==> src/rtl/clk_burst_gate.sv <==
// clk_burst_gate: passes exactly burst_len full periods of a synchronised divided clock
// to clk_gated on command, then pulses done.
module clk_burst_gate #(
    parameter int CNT_W       = 16,
    parameter int SYNC_STAGES = 2
) (
    input  logic             clk_in,
    input  logic             rst_n,
    input  logic             div_clk_in,
    input  logic             start,
    input  logic             abort,
    input  logic [CNT_W-1:0] burst_len,
    output logic             gate_out,
    output logic             clk_gated,
    output logic [CNT_W-1:0] edge_cnt,
    output logic             busy,
    output logic             done
);
    typedef enum logic [1:0] {IDLE, ARM, BURST, DONE} state_t;

    state_t                 state_q, state_d;
    logic [SYNC_STAGES-1:0] sync_q;
    logic                   s_sync, s_prev_q, rise;
    logic [CNT_W-1:0]       len_q, len_d, cnt_q, cnt_d;
    logic                   gate_q, gate_d, clk_gated_q, busy_q, done_q, done_d;

    assign s_sync    = sync_q[SYNC_STAGES-1];
    assign rise      = s_sync & ~s_prev_q;
    assign gate_out  = gate_q;
    assign clk_gated = clk_gated_q;
    assign edge_cnt  = cnt_q;
    assign busy      = busy_q;
    assign done      = done_q;

    always_comb begin
        state_d = state_q;
        len_d   = len_q;
        cnt_d   = cnt_q;
        gate_d  = gate_q;
        done_d  = 1'b0;
        if (abort) begin
            state_d = IDLE;
            gate_d  = 1'b0;
        end else begin
            case (state_q)
                IDLE: if (start) begin
                    cnt_d = '0;
                    if (burst_len != '0) begin
                        len_d   = burst_len;
                        state_d = ARM;
                    end else begin
                        done_d = 1'b1;
                    end
                end
                // only a clean rising edge opens the window, so every pulse is full-length
                ARM: if (rise) begin
                    gate_d  = 1'b1;
                    cnt_d   = CNT_W'(1);
                    state_d = BURST;
                end
                BURST: if (rise) begin
                    if (cnt_q == len_q) begin
                        gate_d  = 1'b0;
                        state_d = DONE;
                    end else begin
                        cnt_d = cnt_q + 1'b1;
                    end
                end
                default: begin
                    done_d  = 1'b1;
                    state_d = IDLE;
                end
            endcase
        end
    end

    always_ff @(posedge clk_in or negedge rst_n) begin
        if (!rst_n) begin
            state_q     <= IDLE;
            sync_q      <= '0;
            s_prev_q    <= 1'b0;
            len_q       <= '0;
            cnt_q       <= '0;
            gate_q      <= 1'b0;
            clk_gated_q <= 1'b0;
            busy_q      <= 1'b0;
            done_q      <= 1'b0;
        end else begin
            sync_q      <= {sync_q[SYNC_STAGES-2:0], div_clk_in};
            s_prev_q    <= s_sync;
            state_q     <= state_d;
            len_q       <= len_d;
            cnt_q       <= cnt_d;
            gate_q      <= gate_d;
            clk_gated_q <= gate_d & s_sync;
            busy_q      <= (state_d == ARM) || (state_d == BURST);
            done_q      <= done_d;
        end
    end
endmodule

==> config.mk <==
export PLATFORM = asap7
export DESIGN_NAME = clk_burst_gate
export DESIGN_NICKNAME = d
export VERILOG_FILES = /design/src/rtl/clk_burst_gate.sv
export SDC_FILE = /design/constraint.sdc
export NUM_CORES = 1
export LEC_CHECK = 0
export BUFFER_PORTS_ARGS = -buffer_cell BUFx4_ASAP7_75t_R
export CAP_MARGIN = 30
export CELL_PAD_IN_SITES_DETAIL_PLACEMENT = 1
export CELL_PAD_IN_SITES_GLOBAL_PLACEMENT = 2
export CORE_MARGIN = 1
export CORE_UTILIZATION = 30
export CORNER = BC
export DETAILED_ROUTE_END_ITERATION = 16
export PLACE_DENSITY_LB_ADDON = 0.1
export SYNTH_ARGS = -nofsm -noshare
export SYNTH_HDL_FRONTEND = slang
export SYNTH_SLANG_ARGS = --single-unit
==> constraint.sdc <==
# times in ps, capacitances in fF
create_clock -name clk_in -period 670 [get_ports clk_in]
set_clock_uncertainty 15 [all_clocks]
set_input_delay 33.5 -clock clk_in [delete_from_list [all_inputs] [get_ports clk_in]]
set_output_delay 33.5 -clock clk_in [all_outputs]
set_load 2 [all_outputs]
==> asap7_excerpts/config.mk <==
# From asap7/config.mk (excerpt)
# A value set with ?= is a default, which the design's own settings replace.
export DONT_USE_CELLS          = *x1p*_ASAP7* *xp*_ASAP7*
export DONT_USE_CELLS          += SDF* ICG*
export PLACE_DENSITY ?= 0.60
export MIN_ROUTING_LAYER       ?= M2
export MIN_CLK_ROUTING_LAYER   ?= M4
export MAX_ROUTING_LAYER       ?= M7
==> asap7_excerpts/tech.lef <==
# From asap7/lef/asap7_tech_1x_201209.lef (excerpt)
LAYER M1
  TYPE ROUTING ;
  DIRECTION VERTICAL ;
  PITCH 0.036 ;
  WIDTH 0.018 ;
END M1
LAYER M2
  TYPE ROUTING ;
  DIRECTION HORIZONTAL ;
  WIDTH 0.018 ;
  PITCH 0.045 0.036 ;
END M2
LAYER M3
  TYPE ROUTING ;
  DIRECTION VERTICAL ;
  PITCH 0.036 ;
  WIDTH 0.018 ;
END M3
LAYER M4
  TYPE ROUTING ;
  DIRECTION HORIZONTAL ;
  PITCH 0.048 ;
  WIDTH 0.024 ;
END M4
LAYER M5
  TYPE ROUTING ;
  DIRECTION VERTICAL ;
  PITCH 0.048 ;
  WIDTH 0.024 ;
END M5
LAYER M6
  TYPE ROUTING ;
  DIRECTION HORIZONTAL ;
  PITCH 0.064 ;
  WIDTH 0.032 ;
END M6
LAYER M7
  TYPE ROUTING ;
  DIRECTION VERTICAL ;
  PITCH 0.064 ;
  WIDTH 0.032 ;
  TYPE ROUTING ;
  DIRECTION VERTICAL ;
END M7
# From asap7/lef/asap7sc7p5t_28_R_1x_220121a.lef (excerpt)
SITE asap7sc7p5t
  CLASS CORE ;
  SIZE 0.054 BY 0.270 ;
END asap7sc7p5t
==> asap7_excerpts/setRC.tcl <==
# From asap7/setRC.tcl (excerpt)
# Resistance in kohm and capacitance in fF, per um of wire. Final timing uses extracted values instead.
set_layer_rc -layer M2 -resistance 4.62311E-02 -capacitance 1.84542E-01
set_layer_rc -layer M3 -resistance 3.63251E-02 -capacitance 1.53955E-01
set_layer_rc -layer M4 -resistance 2.03083E-02 -capacitance 1.89434E-01
set_layer_rc -layer M5 -resistance 1.93005E-02 -capacitance 1.71593E-01
set_layer_rc -layer M6 -resistance 1.18619E-02 -capacitance 1.76146E-01
set_layer_rc -layer M7 -resistance 1.25311E-02 -capacitance 1.47030E-01
set_wire_rc -signal -resistance 3.23151E-02 -capacitance 1.73323E-01
set_wire_rc -clock -resistance 5.13971E-02 -capacitance 1.44549E-01
==> asap7_excerpts/cells.lib <==
/* Excerpt of the cell library that the flow read, with its values unchanged. It holds, for a
   selection of cell families, the type with the most instances after synthesis. Some cells of the
   worst setup path after layout are included. Some of that path's arcs have their delay table, with
   only the index points near the path's slews and loads. Of an arc's conditions, only those that
   set its delay on the path are kept. All files have the units and conditions of the first. Other
   cells, attributes and tables are omitted. */
/* asap7/lib/NLDM/asap7sc7p5t_INVBUF_RVT_FF_nldm_220122.lib.gz */
library (asap7sc7p5t_INVBUF_RVT_FF_nldm_211120) {
  delay_model : table_lookup;
  capacitive_load_unit (1,ff);
  leakage_power_unit : "1pW";
  time_unit : "1ps";
  voltage_unit : "1V";
  nom_temperature : 0;
  nom_voltage : 0.77;
  operating_conditions (PVT_0P77V_0C) {
    process : 1;
    temperature : 0;
    voltage : 0.77;
  }
  cell (INVx1_ASAP7_75t_R) {
    area : 0.04374;
    leakage_power () {
      value : 32.6162;
    }
    pin (Y) {
      direction : output;
      function : "!A";
      max_capacitance : 46.08;
    }
    pin (A) {
      direction : input;
      capacitance : 0.683716;
    }
  }
}
/* asap7/lib/NLDM/asap7sc7p5t_OA_RVT_FF_nldm_211120.lib.gz */
library (asap7sc7p5t_OA_RVT_FF_nldm_211120) {
  lu_table_template (delay_template_7x7_x1) {
    variable_1 : input_net_transition;
    variable_2 : total_output_net_capacitance;
  }
  cell (OA211x2_ASAP7_75t_R) {
    area : 0.11664;
    pin (Y) {
      direction : output;
      function : "(A1 * B * C) + (A2 * B * C)";
      max_capacitance : 92.16;
      timing () {
        related_pin : "A1";
        timing_sense : positive_unate;
        timing_type : combinational;
        cell_fall (delay_template_7x7_x1) {
          index_1 ("40, 80");
          index_2 ("5.76, 11.52");
          values ( \
            "37.0322, 44.7566", \
            "43.6299, 51.5342" \
          );
        }
      }
    }
    pin (A1) {
      direction : input;
      capacitance : 0.541166;
    }
    pin (A2) {
      direction : input;
      capacitance : 0.570419;
    }
    pin (B) {
      direction : input;
      capacitance : 0.437017;
    }
    pin (C) {
      direction : input;
      capacitance : 0.447261;
    }
  }
  cell (OA21x2_ASAP7_75t_R) {
    area : 0.10206;
    leakage_power () {
      value : 118.393;
    }
    pin (Y) {
      direction : output;
      function : "(A1 * B) + (A2 * B)";
      max_capacitance : 92.16;
    }
    pin (A1) {
      direction : input;
      capacitance : 0.618357;
    }
    pin (A2) {
      direction : input;
      capacitance : 0.64849;
    }
    pin (B) {
      direction : input;
      capacitance : 0.636321;
    }
  }
}
/* asap7/lib/NLDM/asap7sc7p5t_SIMPLE_RVT_FF_nldm_211120.lib.gz */
library (asap7sc7p5t_SIMPLE_RVT_FF_nldm_250407) {
  lu_table_template (delay_template_7x7) {
    variable_1 : input_net_transition;
    variable_2 : total_output_net_capacitance;
  }
  cell (AND5x1_ASAP7_75t_R) {
    area : 0.11664;
    pin (Y) {
      direction : output;
      function : "(A * B * C * D * E)";
      max_capacitance : 368.64;
      timing () {
        related_pin : "E";
        timing_sense : positive_unate;
        timing_type : combinational;
        cell_fall (delay_template_7x7) {
          index_1 ("20, 40, 80");
          index_2 ("5.76, 11.52");
          values ( \
            "34.0795, 47.5632", \
            "39.9215, 53.4149", \
            "48.3231, 61.8592" \
          );
        }
      }
    }
    pin (A) {
      direction : input;
      capacitance : 0.565781;
    }
    pin (B) {
      direction : input;
      capacitance : 0.521039;
    }
    pin (C) {
      direction : input;
      capacitance : 0.519626;
    }
    pin (D) {
      direction : input;
      capacitance : 0.519304;
    }
    pin (E) {
      direction : input;
      capacitance : 0.560405;
    }
  }
  cell (NAND2x1_ASAP7_75t_R) {
    area : 0.08748;
    cell_leakage_power : 73.0228;
    leakage_power () {
      value : 73.0228;
    }
    pin (Y) {
      direction : output;
      function : "(!A) + (!B)";
      max_capacitance : 46.08;
    }
    pin (A) {
      direction : input;
      capacitance : 1.07898;
    }
    pin (B) {
      direction : input;
      capacitance : 1.08055;
    }
  }
  cell (OR4x1_ASAP7_75t_R) {
    area : 0.10206;
    pin (Y) {
      direction : output;
      function : "(A) + (B) + (C) + (D)";
      max_capacitance : 46.08;
      timing () {
        related_pin : "C";
        timing_sense : positive_unate;
        timing_type : combinational;
        cell_fall (delay_template_7x7) {
          index_1 ("10, 20");
          index_2 ("0.72, 1.44, 2.88");
          values ( \
            "25.9044, 28.7735, 33.4832", \
            "27.6714, 30.5369, 35.2469" \
          );
        }
      }
    }
    pin (A) {
      direction : input;
      capacitance : 0.65693;
    }
    pin (B) {
      direction : input;
      capacitance : 0.613645;
    }
    pin (C) {
      direction : input;
      capacitance : 0.612334;
    }
    pin (D) {
      direction : input;
      capacitance : 0.630443;
    }
  }
  cell (XOR2x1_ASAP7_75t_R) {
    area : 0.17496;
    pin (Y) {
      direction : output;
      function : "(A * !B) + (!A * B)";
      max_capacitance : 46.08;
      timing () {
        related_pin : "B";
        timing_sense : positive_unate;
        timing_type : combinational;
        when : "!A";
        cell_fall (delay_template_7x7) {
          index_1 ("20, 40, 80, 160");
          index_2 ("0.72, 1.44");
          values ( \
            "20.2538, 21.6601", \
            "25.0062, 26.4645", \
            "31.8193, 33.3687", \
            "41.675, 43.3797" \
          );
        }
      }
    }
    pin (A) {
      direction : input;
      capacitance : 1.70045;
    }
    pin (B) {
      direction : input;
      capacitance : 1.69692;
    }
  }
}
/* asap7/lib/NLDM/asap7sc7p5t_SEQ_RVT_FF_nldm_220123.lib */
library (asap7sc7p5t_SEQ_RVT_FF_nldm_220123) {
  lu_table_template (delay_template_7x7) {
    variable_1 : input_net_transition;
    variable_2 : total_output_net_capacitance;
  }
  cell (DFFASRHQNx1_ASAP7_75t_R) {
    area : 0.37908;
    leakage_power () {
      value : 190.671;
    }
    pin (QN) {
      direction : output;
      function : "IQN";
      max_capacitance : 46.08;
      timing () {
        related_pin : "CLK";
        timing_sense : non_unate;
        timing_type : rising_edge;
        cell_fall (delay_template_7x7) {
          index_1 ("10, 20, 40");
          index_2 ("5.76, 11.52");
          values ( \
            "57.9249, 73.4601", \
            "60.73, 76.2625", \
            "64.8754, 80.4174" \
          );
        }
      }
    }
    pin (CLK) {
      direction : input;
      capacitance : 0.503152;
    }
    pin (D) {
      direction : input;
      capacitance : 0.623429;
    }
    pin (RESETN) {
      direction : input;
      capacitance : 0.802909;
    }
    pin (SETN) {
      direction : input;
      capacitance : 1.16446;
    }
    ff (IQN,IQNN) {
      clear : "!SETN";
      clocked_on : "CLK";
      next_state : "!D";
      preset : "!RESETN";
    }
  }
}
==> The excerpt's cells in the synthesized netlist <==
{ "synth_cells_by_type": {"columns": ["cell_type", "count", "total_area_um2"], "rows": [
  ["DFFASRHQNx1", 41, 15.542],
  ["INVx1", 30, 1.312],
  ["NAND2x1", 25, 2.187],
  ["OA21x2", 21, 2.143],
  ["OR4x1", 9, 0.919],
  ["OA211x2", 4, 0.467],
  ["AND5x1", 3, 0.350],
  ["XOR2x1", 1, 0.175],
  ["other types (26)", 111, 12.714],
  ["all cells", 245, 35.808]
]} }

==> Worst setup path after layout, arc by arc <==
Extracted parasitics: loads include the wires, and delays are computed at the effective capacitance, not at the whole load.
{ "layout_launch": {"path_kind": "register -> register", "launch_clk_at_ps": 43.4} }
{ "layout_arcs": {"columns": ["cell_type", "pins", "edge_in_out", "wire_delay_in_ps", "input_slew_ps", "fanout", "load_fF", "cell_delay_ps", "t_out_ps"], "rows": [
  ["DFFASRHQNx1", "CLK->QN", "rise->fall", 0.0, 20.1, 7, 7.83, 65.5, 109.0],
  ["XOR2x1", "B->Y", "fall->fall", 1.8, 53.4, 1, 0.72, 27.3, 138.0],
  ["OR4x1", "C->Y", "fall->fall", 0.1, 16.8, 1, 0.97, 28.1, 166.1],
  ["OR5x1", "E->Y", "fall->fall", 0.1, 11.2, 9, 8.21, 54.9, 221.1],
  ["OA211x2", "A1->Y", "fall->fall", 1.6, 51.4, 10, 9.18, 42.8, 265.5],
  ["AND5x1", "E->Y", "fall->fall", 1.6, 32.6, 1, 0.75, 26.0, 293.1],
  ["AO221x2", "C->Y", "fall->fall", 0.1, 7.1, 1, 0.67, 24.5, 317.7]
]} }
{ "layout_path_end": {"t_arrival_ps": 317.7, "required_time_ps": 694.5, "path_slack_ps": 376.8} }

==> results.txt <==
status: completed
Synthesis Warnings: 1
post-route DRC violation count: 0
CTS max path bufs: 2
Cells after Synth: 245
Worst EP required: 695 ps
Worst-Skew Late Latency: 44 ps
vias: 2599
gr usage total: 6.636%
antenna viol nets, final: 0
Hold Fails Final Rpt: 0
WL final: 845 um
via-per-instance ratio: 6.101
WL/cell: 1.984 um
worst-margin pin slew: 111.1 ps
VDD IR max: 1.265 mV
Final HPWL DP: 627.8 um
Worst setup SP type: register
CTS tree: done
largest net degree at the start of global routing: 38
Cell Area, Synth: 35.81 um2
Setup Fix Bufs, Post-CTS: 0
first-pass GRT wire length: 1368 um
Die Width: 12.93 um
sequential fraction of the synthesis area: 43.40%
most common cell in the netlist: DFFASRHQNx1
Slew HR: 65.29%
Leak: 23.84 nW
Ports: 41
share of cells above drive strength 1: 37.57%
CTS HTree Levels: 2
M2 wire length: 370 um
top post-synthesis cells by count: DFFASRHQNx1, INVx1, NAND2x1
max-slew violation count: 0
M4 WL post-DR: 44 um
antenna cells: 0
Fmax: 3.411 GHz
Placer Congestion: 0.5492
HP Class: in2async
post-synth top area cell: DFFASRHQNx1
post-route insts no fill: 426
endpoint class of the critical path: register
top-area cell type share of the netlist area: 43.40%
drt first pass iters: 3
dpl cells: 392
CP max FO: 10
vias in the first global route: 2571
post-synthesis cell type count: 34
setup violators final: 0
RSZ-0062 raised after global routing: false
M3 routed WL: 408 um
Net count, final: 366
CTS clk-pin slew, worst paths: 20 ps
Final Critical Period: 293.2 ps
Setup TNS Final: 0 ps
Power Dens Cells: 4823 mW/mm2
Reg2Reg Setup Slack: 377 ps
I/O Buffers: 40
Post-Syn Area per Cell: 0.1462 um2
ys flop type: DFFASRHQNx1
number of max-cap violations: 0
row cnt: 40
Root Buffer: BUFx4
Async SR Flop Fraction: 100.0%
drt initial violations: 33
Core ar.: 117.2 um2
Worst Setup Path Type: reg2reg
die area: 167.1 um2
CTS buffer count: 5
Area growth syn-to-layout: 28.22%
period utilisation layout: 43.76%
Chip Height: 12.93 um
Initial Util: 30.55%
Overflow after GRT: 0
ranking of synthesized cells by area: DFFASRHQNx1, XOR2x2, NAND2x1, OA21x2, INVx1
Worst EP arrival: 318 ps
TritonCTS Sinks: 41
register bit count reported by yosys: 41
report_power, final:
part           switching, W  leakage (nW)  internal (W)  total (W)
registers         0.0000116          4.57     0.0000797  0.0000914
clock network     0.0000333         0.902     0.0000389  0.0000722
logic             0.0000234          18.4     0.0000344  0.0000578
total             0.0000684          23.8      0.000153   0.000221
per-stage QoR:
step	utilization (%)	instance area [um2]	setup WS, ps	hold slack, ps	power, W
after global routing	39.17	45.91	369.3	2.116	0.0002305
final	39.17	45.91	376.8	3.257	0.0002214
after CTS	38.94	45.65	359.9	3.533	0.0002234
after floorplan	-	37.56	417.5	1.597	0.0001368
after global placement	36.48	42.76	359.9	16.22	0.0001483
after detailed placement	36.48	42.76	358.3	16.68	0.0001485
path summary, 6_finish.rpt:
kind,from,endpoint,cells past startpoint
min,rst_n,edge_cnt[9],3
min in group clk_in,burst_len[8],len_q[8],3
min reg2reg,sync_q[0],sync_q[1],1
max reg2reg,edge_cnt[3],edge_cnt[6],6
max in group asynchronous,rst_n,edge_cnt[12],4
max,edge_cnt[3],edge_cnt[6],6
cells in the final DEF, fill, tap and decap left out, types with 3 or more instances in the layout:
cell type    count
AO21x1          10
BUFx4           45
AND3x1          11
AND5x1           3
NOR2x1           7
INVx1           30
XOR2x2          15
OA211x2          4
OA21x2          21
OR4x1            9
AO221x1          4
AND2x2           4
NAND2x1         25
OR3x1           12
OR5x1            5
AND4x2           3
BUFx2           25
TIEHIx1         41
DFFASRHQNx1     41
OA31x2           3
AOI21x1          6
kinds of logic (layout without fill, tap and decap cells):
| logic type | count (synthesis) | count (layout) | synth area share (%) |
|---|---|---|---|
| other | 1 | 41 | 0.1221 |
| buffers and inverters | 43 | 104 | 7.044 |
| AND/OR/NAND/NOR | 86 | 86 | 23.05 |
| flip-flops | 41 | 41 | 43.40 |
| AO/OA/AOI/OAI | 57 | 57 | 18.73 |
| XOR/XNOR | 17 | 17 | 7.655 |
layout make-up:
cell class	instances	area, um2
clock buffer	7	0.9769
clock inverter	1	0.08748
fill	741	71.31
inverter	30	1.312
multi-input combinational	160	17.70
sequential	41	15.54
tap	80	2.333
tie	41	1.793
timing repair buffer	66	6.167
worst max-delay path, stage by stage (launching register included):
cell         delay (ps)
DFFASRHQNx1          66
XOR2x1               27
OR4x1                28
OR5x1                55
OA211x2              43
AND5x1               26
AO221x2              25
sequential cells by signal, summed over array words and instances, names as in the netlist:
name	flops
edge_cnt	16
len_q	16
state_q	2
sync_q	2
busy	1
clk_gated	1
done	1
gate_out	1
s_prev_q	1
per-layer routing:
layer	up-vias	global-route usage (%)	share of wire [%]
M7	-	0	0
M6	0	0	0
M5	0	1.789	2.4
M4	25	2.020	5.2
M3	99	13.00	48
M2	1467	15.70	44
M1	1008	-	-
timing repair:
| action | in CTS | in global routing |
|---|---|---|
| setup endpoints to repair | 0 | 0 |
| hold buffers | 25 | 0 |
| gates resized for setup | 0 | 0 |
| hold endpoints to repair | 60 | 0 |
Power figures use the tool's default switching activity.
